File: src/rtl/if_fetch.sv
// Instruction fetch: assembles 32-bit instructions from a byte-wide memory port.
// Define ICACHE_EN to add a 128-entry direct-mapped instruction cache.
module if_fetch (
    input  logic        clk,
    input  logic        rst,
    input  logic        stall_i,
    input  logic        jump_or_not,
    input  logic [31:0] jump_addr,
    output logic        mem_req,
    output logic [31:0] mem_addr,
    input  logic        mem_gnt,
    input  logic [7:0]  mem_din,
    output logic [31:0] pc_o,
    output logic [31:0] inst_o,
    output logic        inst_valid
);
    typedef enum logic [1:0] {IDLE, FETCH, HOLD} state_t;

    state_t      r_state;
    state_t      w_next;
    logic [31:0] r_pc;
    logic [2:0]  r_issue;
    logic [1:0]  r_recv;
    logic        r_gnt;
    logic [23:0] r_buf;
    logic        w_fresh;
    logic        w_hit;
    logic [31:0] w_cdata;

    assign w_fresh = (r_state == FETCH) && (r_issue == 3'd0)
                     && (r_recv == 2'd0) && !r_gnt;

`ifdef ICACHE_EN
    logic [127:0] r_cvalid;
    logic [8:0]   r_ctag  [128];
    logic [31:0]  r_cdata [128];
    logic [6:0]   w_idx;
    logic [8:0]   w_tag;
    logic         w_fill;

    assign w_idx   = r_pc[8:2];
    assign w_tag   = r_pc[17:9];
    assign w_hit   = w_fresh && r_cvalid[w_idx] && (r_ctag[w_idx] == w_tag);
    assign w_cdata = r_cdata[w_idx];
    // Only a fill that completes without a redirect may update the entry.
    assign w_fill  = (r_state == FETCH) && !jump_or_not
                     && r_gnt && (r_recv == 2'd3);

    always_ff @(posedge clk or posedge rst) begin
        if (rst) r_cvalid <= '0;
        else if (w_fill) r_cvalid[w_idx] <= 1'b1;
    end

    always_ff @(posedge clk) begin
        if (w_fill) begin
            r_ctag[w_idx]  <= w_tag;
            r_cdata[w_idx] <= {mem_din, r_buf};
        end
    end
`else
    assign w_hit   = 1'b0;
    assign w_cdata = 32'd0;
`endif

    always_comb begin
        w_next   = r_state;
        mem_req  = 1'b0;
        mem_addr = 32'd0;
        unique case (r_state)
            IDLE: w_next = FETCH;
            FETCH: begin
                if (w_hit) begin
                    w_next = HOLD;
                end else begin
                    if (r_issue < 3'd4) begin
                        mem_req  = 1'b1;
                        mem_addr = r_pc + {29'd0, r_issue};
                    end
                    if (r_gnt && (r_recv == 2'd3)) w_next = HOLD;
                end
            end
            HOLD: if (!stall_i) w_next = FETCH;
            default: w_next = IDLE;
        endcase
        if (jump_or_not) w_next = FETCH;
    end

    always_ff @(posedge clk or posedge rst) begin
        if (rst) begin
            r_state    <= IDLE;
            r_pc       <= 32'd0;
            r_issue    <= 3'd0;
            r_recv     <= 2'd0;
            r_gnt      <= 1'b0;
            r_buf      <= 24'd0;
            pc_o       <= 32'd0;
            inst_o     <= 32'd0;
            inst_valid <= 1'b0;
        end else begin
            r_state <= w_next;
            if (jump_or_not) begin
                // Dropping r_gnt discards any byte still in flight.
                r_pc       <= jump_addr;
                r_issue    <= 3'd0;
                r_recv     <= 2'd0;
                r_gnt      <= 1'b0;
                inst_valid <= 1'b0;
            end else begin
                unique case (r_state)
                    IDLE: begin
                        r_issue <= 3'd0;
                        r_recv  <= 2'd0;
                        r_gnt   <= 1'b0;
                    end
                    FETCH: begin
                        if (w_hit) begin
                            inst_o     <= w_cdata;
                            pc_o       <= r_pc;
                            inst_valid <= 1'b1;
                        end else begin
                            r_gnt <= mem_req & mem_gnt;
                            if (mem_req && mem_gnt) r_issue <= r_issue + 3'd1;
                            if (r_gnt) begin
                                if (r_recv == 2'd3) begin
                                    inst_o     <= {mem_din, r_buf};
                                    pc_o       <= r_pc;
                                    inst_valid <= 1'b1;
                                    r_recv     <= 2'd0;
                                end else begin
                                    r_buf[{r_recv, 3'b000} +: 8] <= mem_din;
                                    r_recv <= r_recv + 2'd1;
                                end
                            end
                        end
                    end
                    HOLD: begin
                        if (!stall_i) begin
                            r_pc       <= r_pc + 32'd4;
                            r_issue    <= 3'd0;
                            r_recv     <= 2'd0;
                            r_gnt      <= 1'b0;
                            inst_valid <= 1'b0;
                        end
                    end
                    default: ;
                endcase
            end
        end
    end
endmodule

File: config.mk
export PLATFORM = ihp-sg13g2
export DESIGN_NAME = if_fetch
export DESIGN_NICKNAME = d
export VERILOG_FILES = /design/src/rtl/if_fetch.sv
export SDC_FILE = /design/constraint.sdc
export NUM_CORES = 1
export LEC_CHECK = 0
export BUFFER_PORTS_ARGS = -buffer_cell sg13g2_buf_4
export CAP_MARGIN = 20
export CELL_PAD_IN_SITES_DETAIL_PLACEMENT = 0
export CELL_PAD_IN_SITES_GLOBAL_PLACEMENT = 1
export CORE_UTILIZATION = 35
export CTS_CLUSTER_DIAMETER = 40
export DETAILED_ROUTE_END_ITERATION = 6
export PLACE_DENSITY = 0.69
export SLEW_MARGIN = 20
export SYNTH_ARGS = -nofsm -noshare
export SYNTH_HDL_FRONTEND = slang
export SYNTH_SLANG_ARGS = --single-unit
File: constraint.sdc
create_clock -name clk -period 6.2 [get_ports clk]
set_clock_uncertainty 0.1 [all_clocks]
set_input_delay 1.24 -clock clk [delete_from_list [all_inputs] [get_ports clk]]
set_output_delay 1.24 -clock clk [all_outputs]
set_load 0.02 [all_outputs]
==> impl_summary.txt, run 1 <==
----------------------------------------------------
[Pwr]
  Total power density per cell area ... 166 nW/um^2
  Reg power frac ... 49.9%
  Int Pwr ... about 2.1 mW
  Relative contribution of the clock network to total power ... 42.8%
  Peak supply drop ... 2.18 mV
  Fraction of power consumed by combinational cells ... 7.3%
  Static leakage ... 1190 nW
  Sw power ... 0.433 mW
  Fraction of power spent switching nets ... 17.3%

[Worst setup path]
  Startpoint of the worst register-to-register path ... r_state[0]
  Launching element type of the critical path ... flip-flop
  Category of the critical setup timing path ... reg -> out
  Worst-path cell chain ... nand4_1, nor4_2, nand4_1, buf_1, or3_1, a21oi_1, buf_4
  Largest delay share family, worst path ... simple AND/OR/NAND/NOR gates
  Kind of end point of the critical path ... output pin
  Reg-to-reg slack, setup ... approximately 4.0 ns
  Endpoint of the lowest-slack register-to-register path ... pc_o[19]
  Crit path depth ... 7
  Highest-delay cell along the critical path ... sg13g2_nand4_1
  Worst stage delay on the critical path ... ~0.44 ns
  Critical-path maximum fanout ... 8
  CP required ... 4.86 ns
  Cell repeated most along the worst path ... sg13g2_nand4_1
  Depth of the most critical reg-to-reg path ... 6
  Critical path startpoint ... r_pc[8]
  Crit path arrival time ... 2.41 ns
  Critical path endpoint ... mem_addr[30]
  CP bufs+invs ... 2

[STA]
  Post-route clock period utilization ... 60.5%
  Max Transition Viols Final ... 0
  Final Hold Viols ... 0
  Unrepaired setup endpoints after global routing ... no
  Highest Clock Rate ... around 270 MHz
  Final number of setup-violating endpoints ... 0
  Accumulated negative setup slack ... 0 ns
  Number of max-fanout violations in the final report ... 1
  Worst slew margin relative to its limit ... a little over half
  Transition at the pin with the smallest max-transition slack ... 1.17 ns
  Minimum clock period ... 3.75 ns

[Route]
  Number of routed nets with antenna violations ... 0
  Metal3 WL ... 11.5 mm
  Average detailed-routed wire length per instance ... 31.1 um
  Metal4 WL ... roughly 200 um
  TritonRoute pass-1 iters ... 4
  DRC errors left ... 0
  Via/cell ratio ... approximately 6.1
  Via count ... 4783
  Total routed wirelength ... 24.3 mm
  Routed length on Metal2 ... 12.7 mm
  Starting DRT DRC Count ... between 150 and 200

[GRT]
  Total routing resource utilization after global routing ... between 7 and 8%
  Total congestion overflow ... 0
  Via count of the first global-routing pass ... 5387
  First-pass GRT wire length ... 38.2 mm
  Pin count of the biggest net entering global routing ... 17
  Number of antenna violations at the first check in global routing ... 0

[Floorplan]
  Number of tap cells added at floorplan ... 0
  Standard cell core area ... 32200 sq um
  Height of the die ... 217 um
  Initial core utilization ... 35.9%
  Die outline width ... 217 um
  Overall die area ... roughly 47000 sq um
  Boundary Pins ... 143
  Placement Rows ... 47

[Yosys]
  Complex-gate fraction of the synthesized area ... 5.55%
  Synth Net Count ... 635
  Area share of and/or/nand/nor cells after synthesis ... approximately 14%
  Largest area contributor in the synthesized netlist ... sg13g2_dfrbpq_1
  Top cells by area in the synthesized netlist ... sg13g2_dfrbpq_1 (55%), sg13g2_mux2_1 (14%), sg13g2_xor2_1 (4.6%)
  Share of cell area taken by muxes after synthesis ... 14.4%
  Netlist area before placement ... 11600 sq um
  Distinct cell type count of the synthesized netlist ... 31
  Xor and xnor fraction of the mapped netlist area ... 6.52%
  Sequential element share of the synthesized area ... 54.6%
  Combinational family with the most area after synthesis ... multiplexers
  Share of the synthesized area in the top cell type ... 54.6%
  Flip-flop and latch count after synthesis ... about 130
  Syn Inst Count ... 590
  Average instance area after synthesis ... slightly below 20 sq um
  Synth Warn # ... 1

[Placed design]
  Routability cong. ... 0.534
  DPL Wire Length ... 19.0 mm
  Area post-placement ... 13500 sq um
  Count of placed standard cells including taps ... 732
  Count of buffers from port buffering ... 142

[Hold path]
  Number of cells traversed by the worst hold path ... 2
  Path class of the lowest-slack min-delay path ... reg -> reg

[CTS]
  Clock buffer count from CTS ... 49
  Root buffer cell ... sg13g2_buf_8
  Hold buffer count at CTS ... 0
  Clock latency on the worst-skew pair ... 0.37 ns
  Clock-pin transition on the worst setup and hold timing paths ... 0.02 ns
  Setup Buffers After CTS ... 0
  Clock tree from TritonCTS ... done
  Max H-tree Level ... 5
  Total of cells resized after clock tree synthesis ... 0
  Largest buffer count on any clock path ... 3
  Number of clock sinks seen by CTS ... 129

[Cells and area]
  Fraction of final layout cells sized beyond drive strength 1 ... 24.7%
  Fill cell total of the finished layout ... 1843
  Antenna Cells ... 0
  Fraction of the core area covered by cells at the end of the flow ... 46.7%
  Fin cells ... 782
  Area grow syn2layout ... 30.1%
  Post-route cell area ... around 15000 sq um
  Nets@finish ... 828

[Status]
  Status ... finished, violations left
  Failing checks ... max-fanout violations

[Flow run]
  Max-capacitance violation count ... 0

----------------------------------------------------
[sequential cells by signal, summed over array words and instances, names as in the netlist]
register	count
inst_o	32
inst_valid	1
pc_o	32
r_buf	24
r_gnt	1
r_issue	3
r_pc	32
r_recv	2
r_state	2
[worst min-delay path, stage by stage (launching register included)]
cell	delay [ns]
sg13g2_dfrbpq_1	0.18
sg13g2_a21oi_1	0.05
sg13g2_nor3_1	0.04
[power by group through the flow]
| stage | logic, mW | registers (mW) | clock network (mW) |
|---|---|---|---|
| 2_1_floorplan | 0.111 | 1.25 | 0 |
| 3_3_place_gp | 0.184 | 1.25 | 0 |
| 3_5_place_dp | 0.185 | 1.26 | 0 |
| 4_1_cts | 0.186 | 1.25 | 1.08 |
| 5_1_grt | 0.200 | 1.25 | 1.13 |
| 6_report | 0.184 | 1.25 | 1.07 |
[worst min-delay path by stage]
stage	slack (ns)	to	start
floorplan	0.20	inst_o[0]	r_buf[0]
global placement	0.19	inst_valid	inst_valid
detailed placement	0.20	inst_valid	inst_valid
CTS	0.20	inst_valid	inst_valid
global route	0.22	inst_valid	inst_valid
finish	0.20	inst_valid	inst_valid
[layer usage]
layer / track usage, % / share of wire (%)
Metal3: 12.0 / 47
Metal2: 16.7 / 52
Metal5: 0 / 0
Metal4: 0.0558 / 0.84
[Yosys cell counts]
| library cell | count |
|---|---|
| sg13g2_nor4_1 | 9 |
| sg13g2_or4_1 | 1 |
| sg13g2_or2_1 | 2 |
| sg13g2_nand4_1 | 20 |
| sg13g2_nand2_1 | 56 |
| sg13g2_a21oi_1 | 15 |
| sg13g2_nor4_2 | 1 |
| sg13g2_nor2_1 | 34 |
| sg13g2_or3_1 | 10 |
| sg13g2_nand3b_1 | 1 |
| sg13g2_xor2_1 | 37 |
| sg13g2_dfrbpq_1 | 129 |
| sg13g2_nor3_1 | 6 |
| sg13g2_o21ai_1 | 44 |
| sg13g2_nor2b_1 | 1 |
| sg13g2_buf_2 | 18 |
| sg13g2_buf_8 | 2 |
| sg13g2_nand3_1 | 19 |
| sg13g2_a21o_1 | 3 |
| sg13g2_mux2_1 | 92 |
| sg13g2_buf_4 | 3 |
| sg13g2_and4_1 | 4 |
| sg13g2_xnor2_1 | 15 |
| sg13g2_nor2_2 | 1 |
| sg13g2_a221oi_1 | 1 |
| sg13g2_and3_1 | 3 |
| sg13g2_nand2b_1 | 4 |
| sg13g2_a22oi_1 | 5 |
| sg13g2_buf_1 | 34 |
| sg13g2_inv_1 | 10 |
| sg13g2_and2_1 | 10 |
[logic make-up after synthesis]
logic type | Yosys count
multiplexers | 92
flip-flops | 129
AND/OR/NAND/NOR | 182
AO/OA/AOI/OAI | 68
buffers and inverters | 67
XOR/XNOR | 52
[metrics by stage]
step / total power, mW / hold slack [ns] / setup slack, ns
final: 2.50 / 0.202 / 2.45
after floorplan: 1.36 / 0.199 / 2.45
after global placement: 1.44 / 0.194 / 3.00
after detailed placement: 1.44 / 0.199 / 2.86
after CTS: 2.52 / 0.205 / 2.46
after global routing: 2.58 / 0.216 / 2.25
[cell usage in the layout (no fill, tap or decap), types with 20 or more instances in the layout]
cell             instances
sg13g2_dfrbpq_1        129
sg13g2_xor2_1           37
sg13g2_nor2_1           34
sg13g2_mux2_1           92
sg13g2_buf_1            57
sg13g2_buf_8            33
sg13g2_nand2_1          56
sg13g2_buf_4           142
sg13g2_o21ai_1          44
sg13g2_nand4_1          20
[final cells by class]
cell class                 count  area, sq um  share of cell area [%]
timing repair buffer         199         2470                    16.4
inverter                      10         54.4                   0.361
sequential                   129         6320                    42.0
clock buffer                  49         1500                    9.99
clock inverter                 1         5.44                  0.0361
multi-input combinational    394         4700                    31.2
Note: power is estimated with default switching activity, not from simulation.
==> inputs of run 2 (changes only) <==
Settings changed: PLACE_DENSITY 0.69 to 0.72.
Clock period 6.2 ns to 3 ns, I/O delays scaled along.
==> run 2 against run 1 <==
Net effect: the flow still finishes with violations (max-fanout violations); setup slack got worse by 2.2 ns; first-iteration DRC count rose by 4.5%; wire length decreased by 0.59%; die area is the same; worst hold slack lost 0.0042 ns; critical endpoint is now mem_addr[22]; largest cell class unchanged; highest routed layer unchanged.
==> impl_summary.txt, run 2 (same netlist as run 1, synthesis figures left out) <==
----------------------------------------------------
[CTS]
  Largest buffer count on any clock path ... 3
  Total of cells resized after clock tree synthesis ... 0
  Root buffer cell ... sg13g2_buf_8
  Clock-pin transition on the worst setup and hold timing paths ... 0.02 ns
  Clock tree from TritonCTS ... done
  Clock buffer count from CTS ... 49
  Number of clock sinks seen by CTS ... approximately 130
  Hold buffer count at CTS ... 0
  Max H-tree Level ... 5
  Clock latency on the worst-skew pair ... 0.37 ns

[Flow run]
  Max-capacitance violation count ... 0

[Pwr]
  Fraction of power consumed by combinational cells ... 7.4%
  Peak supply drop ... 3.66 mV
  Relative contribution of the clock network to total power ... 42.8%
  Total power density per cell area ... 342 nW/um^2
  Fraction of power spent switching nets ... between 10% and 20%
  Sw power ... 0.894 mW
  Reg power frac ... 49.8%
  Int Pwr ... roughly 4.3 mW
  Static leakage ... 1190 nW

[Status]
  Failing checks ... max-fanout violations
  Status ... finished, violations left

[Placed design]
  DPL Wire Length ... between 15 and 20 mm
  Routability cong. ... between 0.5 and 0.6
  Count of buffers from port buffering ... 142
  Worst slack at placement ... 0.392 ns

[STA]
  Max Transition Viols Final ... 0
  Final Hold Viols ... 0
  Unrepaired setup endpoints after global routing ... no
  Worst slew margin relative to its limit ... 71.9%
  Highest Clock Rate ... 357 MHz
  Number of max-fanout violations in the final report ... 1
  Minimum clock period ... 2.80 ns
  Transition at the pin with the smallest max-transition slack ... 0.705 ns
  Final Worst Setup Slack ... just under 0.2 ns
  Accumulated negative setup slack ... 0 ns
  Post-route clock period utilization ... 93.4%
  Final number of setup-violating endpoints ... 0

[Route]
  Starting DRT DRC Count ... about 190
  TritonRoute pass-1 iters ... 5
  DRC errors left ... 0
  Number of routed nets with antenna violations ... 0
  Via count ... 4833
  Average detailed-routed wire length per instance ... between 30 and 40 um
  Total routed wirelength ... 24.2 mm
  Via/cell ratio ... 6.13

[Worst setup path]
  Category of the critical setup timing path ... reg -> out
  Critical-path maximum fanout ... 8
  Highest-delay cell along the critical path ... sg13g2_nor4_2
  Launching element type of the critical path ... flip-flop
  Worst stage delay on the critical path ... 0.34 ns
  Worst-path cell chain ... nand4_1, nor4_2, nand4_1, buf_4, buf_1, or3_1, a21oi_1, buf_4
  Crit path arrival time ... 2.10 ns
  Kind of end point of the critical path ... output pin
  CP required ... 2.30 ns
  Depth of the most critical reg-to-reg path ... 6

[Floorplan]
  Standard cell core area ... 32200 sq um
  Height of the die ... 217 um
  Number of tap cells added at floorplan ... 0
  Die outline width ... 217 um
  Initial core utilization ... 35.9%
  Overall die area ... 47000 sq um
  Placement Rows ... 47
  Boundary Pins ... ~140

[Cells and area]
  Area grow syn2layout ... 30.7%
  Most frequent standard cell in the layout excluding fill and tap cells ... sg13g2_buf_4
  Nets@finish ... roughly 830
  Antenna Cells ... 0
  Largest registers in the final layout ... inst_o x32, pc_o x32, r_pc x32
  Commonest cells after routing, fill and taps aside ... sg13g2_buf_4 (143), sg13g2_dfrbpq_1 (129), sg13g2_mux2_1 (92), sg13g2_nand2_1 (56), sg13g2_buf_1 (53)
  Fill cell total of the finished layout ... 1831
  Fraction of final layout cells sized beyond drive strength 1 ... between 20 and 30%

[Hold path]
  Number of cells traversed by the worst hold path ... 2
  Path class of the lowest-slack min-delay path ... reg -> reg

[GRT]
  Pin count of the biggest net entering global routing ... 17
  Number of antenna violations at the first check in global routing ... 0
  Total routing resource utilization after global routing ... 6.99%
  Total congestion overflow ... 0
  First-pass GRT wire length ... roughly 38 mm
  Via count of the first global-routing pass ... 5297

----------------------------------------------------
## run 2: what timing repair did
item,CTS,global route
pin swaps,1,1
setup buffers,0,2
endpoints found under the setup margin,1,7
gates cloned,0,0
## run 2: cell type report
cell class | count | area [sq um] | area share, %
repair buffers | 205 | 2540 | 16.8
flip-flops and latches | 129 | 6320 | 41.8
clock inverters | 1 | 5.44 | 0.0360
clock buffers | 49 | 1500 | 9.94
inverters | 10 | 56.2 | 0.372
multi-input cells | 394 | 4700 | 31.1
## run 2: final timing paths
kind,slack (ns),from,end
worst max-delay path,0.20,r_pc[8],mem_addr[22]
worst min-delay path,0.20,inst_valid,inst_valid
worst max register to register,1.01,r_state[0],inst_o[23]
worst min register to register,0.20,inst_valid,inst_valid
max in group asynchronous,1.66,rst,pc_o[8]
min in group asynchronous,0.37,rst,r_buf[7]
## run 2: worst max-delay path, delay by kind of cell, from the launching register on
kind	cells	cell delay, ns
AOI/OAI and AO/OA	1	0.10
buffers and inverters	3	0.38
DFF	1	0.26
and+or+nand+nor	4	0.98
## run 2: metal layers
layer   vias up  wire length (um)  track usage [%]
Metal1     2536                 -                -
Metal2     2258             12300             16.5
Metal3       39             11700             12.0
Metal4        0               183                0
Metal5        -                 0                0
## run 2: power groups by stage
| stage | combinational, mW | clock, mW | sequential [mW] |
|---|---|---|---|
| after floorplan | 0.229 | 0 | 2.57 |
| after global placement | 0.382 | 0 | 2.59 |
| after detailed placement | 0.385 | 0 | 2.59 |
| after CTS | 0.388 | 2.23 | 2.58 |
| after global routing | 0.415 | 2.32 | 2.59 |
| final | 0.382 | 2.21 | 2.58 |
## run 2: stage by stage
step,utilization (%),total power [mW],hold WS [ns],cell area (sq um),std cells
detailed placement,42.2,2.98,0.194,13600,736
CTS,46.9,5.20,0.201,15100,786
global route,46.9,5.33,0.201,15100,788
global placement,42.2,2.97,0.194,13600,736
floorplan,-,2.80,0.199,11600,590
finish,46.9,5.17,0.198,15100,788
==> inputs of run 3 (changes only) <==
Clock period 3 ns to 2.4 ns, I/O delays scaled along.
==> run 3 against run 2 <==
Net effect: the run still ends with max-fanout violations unresolved; register-to-register slack got worse by 0.45 ns; setup slack got worse by 0.13 ns; clock power up 25%; combinational power grew 28%; via count increased by 2.0%; die area unchanged; total power grew 25%; highest routed layer unchanged.
==> impl_summary.txt, run 3 (same netlist as run 1, synthesis figures left out) <==
----------------------------------------------------
[Floorplan]
  Die outline width ... 217 um
  Boundary Pins ... 143
  Height of the die ... approximately 220 um
  Number of tap cells added at floorplan ... 0
  Placement Rows ... 47
  Overall die area ... 47000 sq um
  Standard cell core area ... 32200 sq um
  Initial core utilization ... 35.9%

[Route]
  Routed length on Metal2 ... approximately 13 mm
  Total routed wirelength ... 24.7 mm
  DRC errors left ... 0
  Via/cell ratio ... 6.08
  TritonRoute pass-1 iters ... 4
  Metal3 WL ... 11.8 mm
  Via count ... about 4900
  Average detailed-routed wire length per instance ... 30.5 um
  Metal4 WL ... around 110 um
  Number of routed nets with antenna violations ... 0
  Starting DRT DRC Count ... 232

[Worst setup path]
  CP bufs+invs ... 3
  Reg-to-reg slack, setup ... ~0.56 ns
  Startpoint of the worst register-to-register path ... r_state[0]
  Cell repeated most along the worst path ... sg13g2_buf_1
  Worst stage delay on the critical path ... 0.25 ns
  Crit path arrival time ... 1.75 ns
  Critical path startpoint ... r_pc[5]
  Launching element type of the critical path ... flip-flop
  Critical-path maximum fanout ... 7
  CP required ... 1.82 ns
  Highest-delay cell along the critical path ... sg13g2_dfrbpq_1
  Largest delay share family, worst path ... simple AND/OR/NAND/NOR gates
  Kind of end point of the critical path ... output pin
  Category of the critical setup timing path ... reg -> out
  Worst-path cell chain ... nand3_1, buf_1, nor4_2, buf_1, nand4_1, xor2_1, nor2_1, buf_4

[GRT]
  Total congestion overflow ... 0
  Pin count of the biggest net entering global routing ... 17
  Number of antenna violations at the first check in global routing ... 0
  Global-route layer with the greatest usage ... Metal2
  Metal3 Resource Use GR ... between 10% and 20%
  Via count of the first global-routing pass ... 5359
  First-pass GRT wire length ... 38.1 mm
  Total routing resource utilization after global routing ... 7.02%
  GR Util Metal2 ... 16.6%
  Global routing usage on Metal4 ... 0%

[STA]
  Final hold slack ... around 0.17 ns
  Unrepaired setup endpoints after global routing ... yes
  Post-route clock period utilization ... 97.0%
  Highest Clock Rate ... 429 MHz
  Max Transition Viols Final ... 0
  Final Hold Viols ... 0
  Worst slew margin relative to its limit ... just over 80%
  Final number of setup-violating endpoints ... 0
  Transition at the pin with the smallest max-transition slack ... 0.443 ns
  Minimum clock period ... about 2.3 ns
  Number of max-fanout violations in the final report ... 1

[Pwr]
  Relative contribution of the clock network to total power ... 42.8%
  Total Power Consumption ... 6.49 mW
  Static leakage ... 1180 nW
  Fraction of power spent switching nets ... 17.5%
  Int Pwr ... approximately 5.4 mW
  Sw power ... between 1 and 1.5 mW
  Reg power frac ... 49.7%
  Peak supply drop ... 5.98 mV
  Fraction of power consumed by combinational cells ... 7.6%
  Total power density per cell area ... 422 nW/um^2

[CTS]
  Root buffer cell ... sg13g2_buf_8
  Hold buffer count at CTS ... 0
  Clock latency on the worst-skew pair ... about 0.37 ns
  Largest buffer count on any clock path ... 3
  Max H-tree Level ... 5
  Clock tree from TritonCTS ... done
  Number of clock sinks seen by CTS ... 129
  Clock buffer count from CTS ... 49
  Clock-pin transition on the worst setup and hold timing paths ... approximately 0.02 ns

[Cells and area]
  Fraction of final layout cells sized beyond drive strength 1 ... 27.4%
  Nets@finish ... 856
  Fraction of the core area covered by cells at the end of the flow ... 47.7%
  Most frequent standard cell in the layout excluding fill and tap cells ... sg13g2_buf_4
  Largest registers in the final layout ... inst_o x32, pc_o x32, r_pc x32
  Antenna Cells ... 0
  Commonest cells after routing, fill and taps aside ... sg13g2_buf_4 (145), sg13g2_dfrbpq_1 (122), sg13g2_mux2_1 (92), sg13g2_buf_1 (74), sg13g2_nand2_1 (52)
  Seq. cell area ... 6330 sq um
  Area grow syn2layout ... 32.8%
  Fill cell total of the finished layout ... 1798
  Area of the multi-input gates ... ~4800 sq um

[Status]
  Failing checks ... max-fanout violations
  Status ... finished, violations left

[Hold path]
  Min-Delay Startpoint ... jump_addr[24]
  Path class of the lowest-slack min-delay path ... in -> reg

[Flow run]
  Max-capacitance violation count ... 0

[Placed design]
  Routability cong. ... 0.541
  DPL Wire Length ... 19.1 mm
  Count of buffers from port buffering ... 142

----------------------------------------------------
run 3: cell count changes in the layout (fill, tap and decap cells not counted), sizes merged:
cell  change
buf      +22
run 3: path summary, 6_finish.rpt:
kind,to,cells after the start
setup / recovery,mem_addr[19],8
hold / removal,r_pc[24],3
min in group asynchronous,pc_o[3],2
max in group asynchronous,inst_o[0],5
hold reg to reg,inst_valid,2
setup reg to reg,inst_o[12],6
run 3: power groups by stage:
stage               clock (mW)  combinational [mW]  sequential, mW
floorplan                    0               0.286            3.21
global placement             0               0.480            3.23
detailed placement           0               0.484            3.24
CTS                       2.81               0.491            3.22
global route              2.92               0.530            3.24
finish                    2.77               0.490            3.22
run 3: repair_timing:
action / 4_1_cts / 5_1_grt
resized for setup: 4 / 19
setup endpoints to repair: 17 / 21
setup buffers: 4 / 10
pin swaps: 3 / 8
endpoints found under the hold margin: 0 / 0
run 3: stage by stage:
stage | instances | instance area, sq um | TNS [ns] | setup WS, ns
floorplan | 590 | 11600 | 0 | 0.483
global placement | 746 | 13700 | 0 | 0.270
detailed placement | 746 | 13700 | 0 | 0.205
CTS | 800 | 15200 | 0 | 0.00251
global route | 810 | 15400 | -0.0136 | -0.0136
finish | 810 | 15400 | 0 | 0.0712
run 3: final cells by class:
| type | count | share of cell area, % |
|---|---|---|
| Sequential cell | 129 | 41.2 |
| Multi-Input combinational cell | 394 | 30.9 |
| Timing Repair Buffer | 227 | 17.7 |
| Clock buffer | 49 | 9.79 |
| Inverter | 10 | 0.366 |
| Clock inverter | 1 | 0.0354 |
run 3: routing by layer:
metal / part of all wire, % / vias up
Metal5: 0 / -
Metal4: 0.45 / 0
Metal3: 48 / 31
Metal2: 52 / 2319
Metal1: - / 2578
run 3: worst min-delay path, stage by stage:
cell and delay (ns):
sg13g2_buf_4 0.06, sg13g2_nand2_1 0.04, sg13g2_o21ai_1 0.04
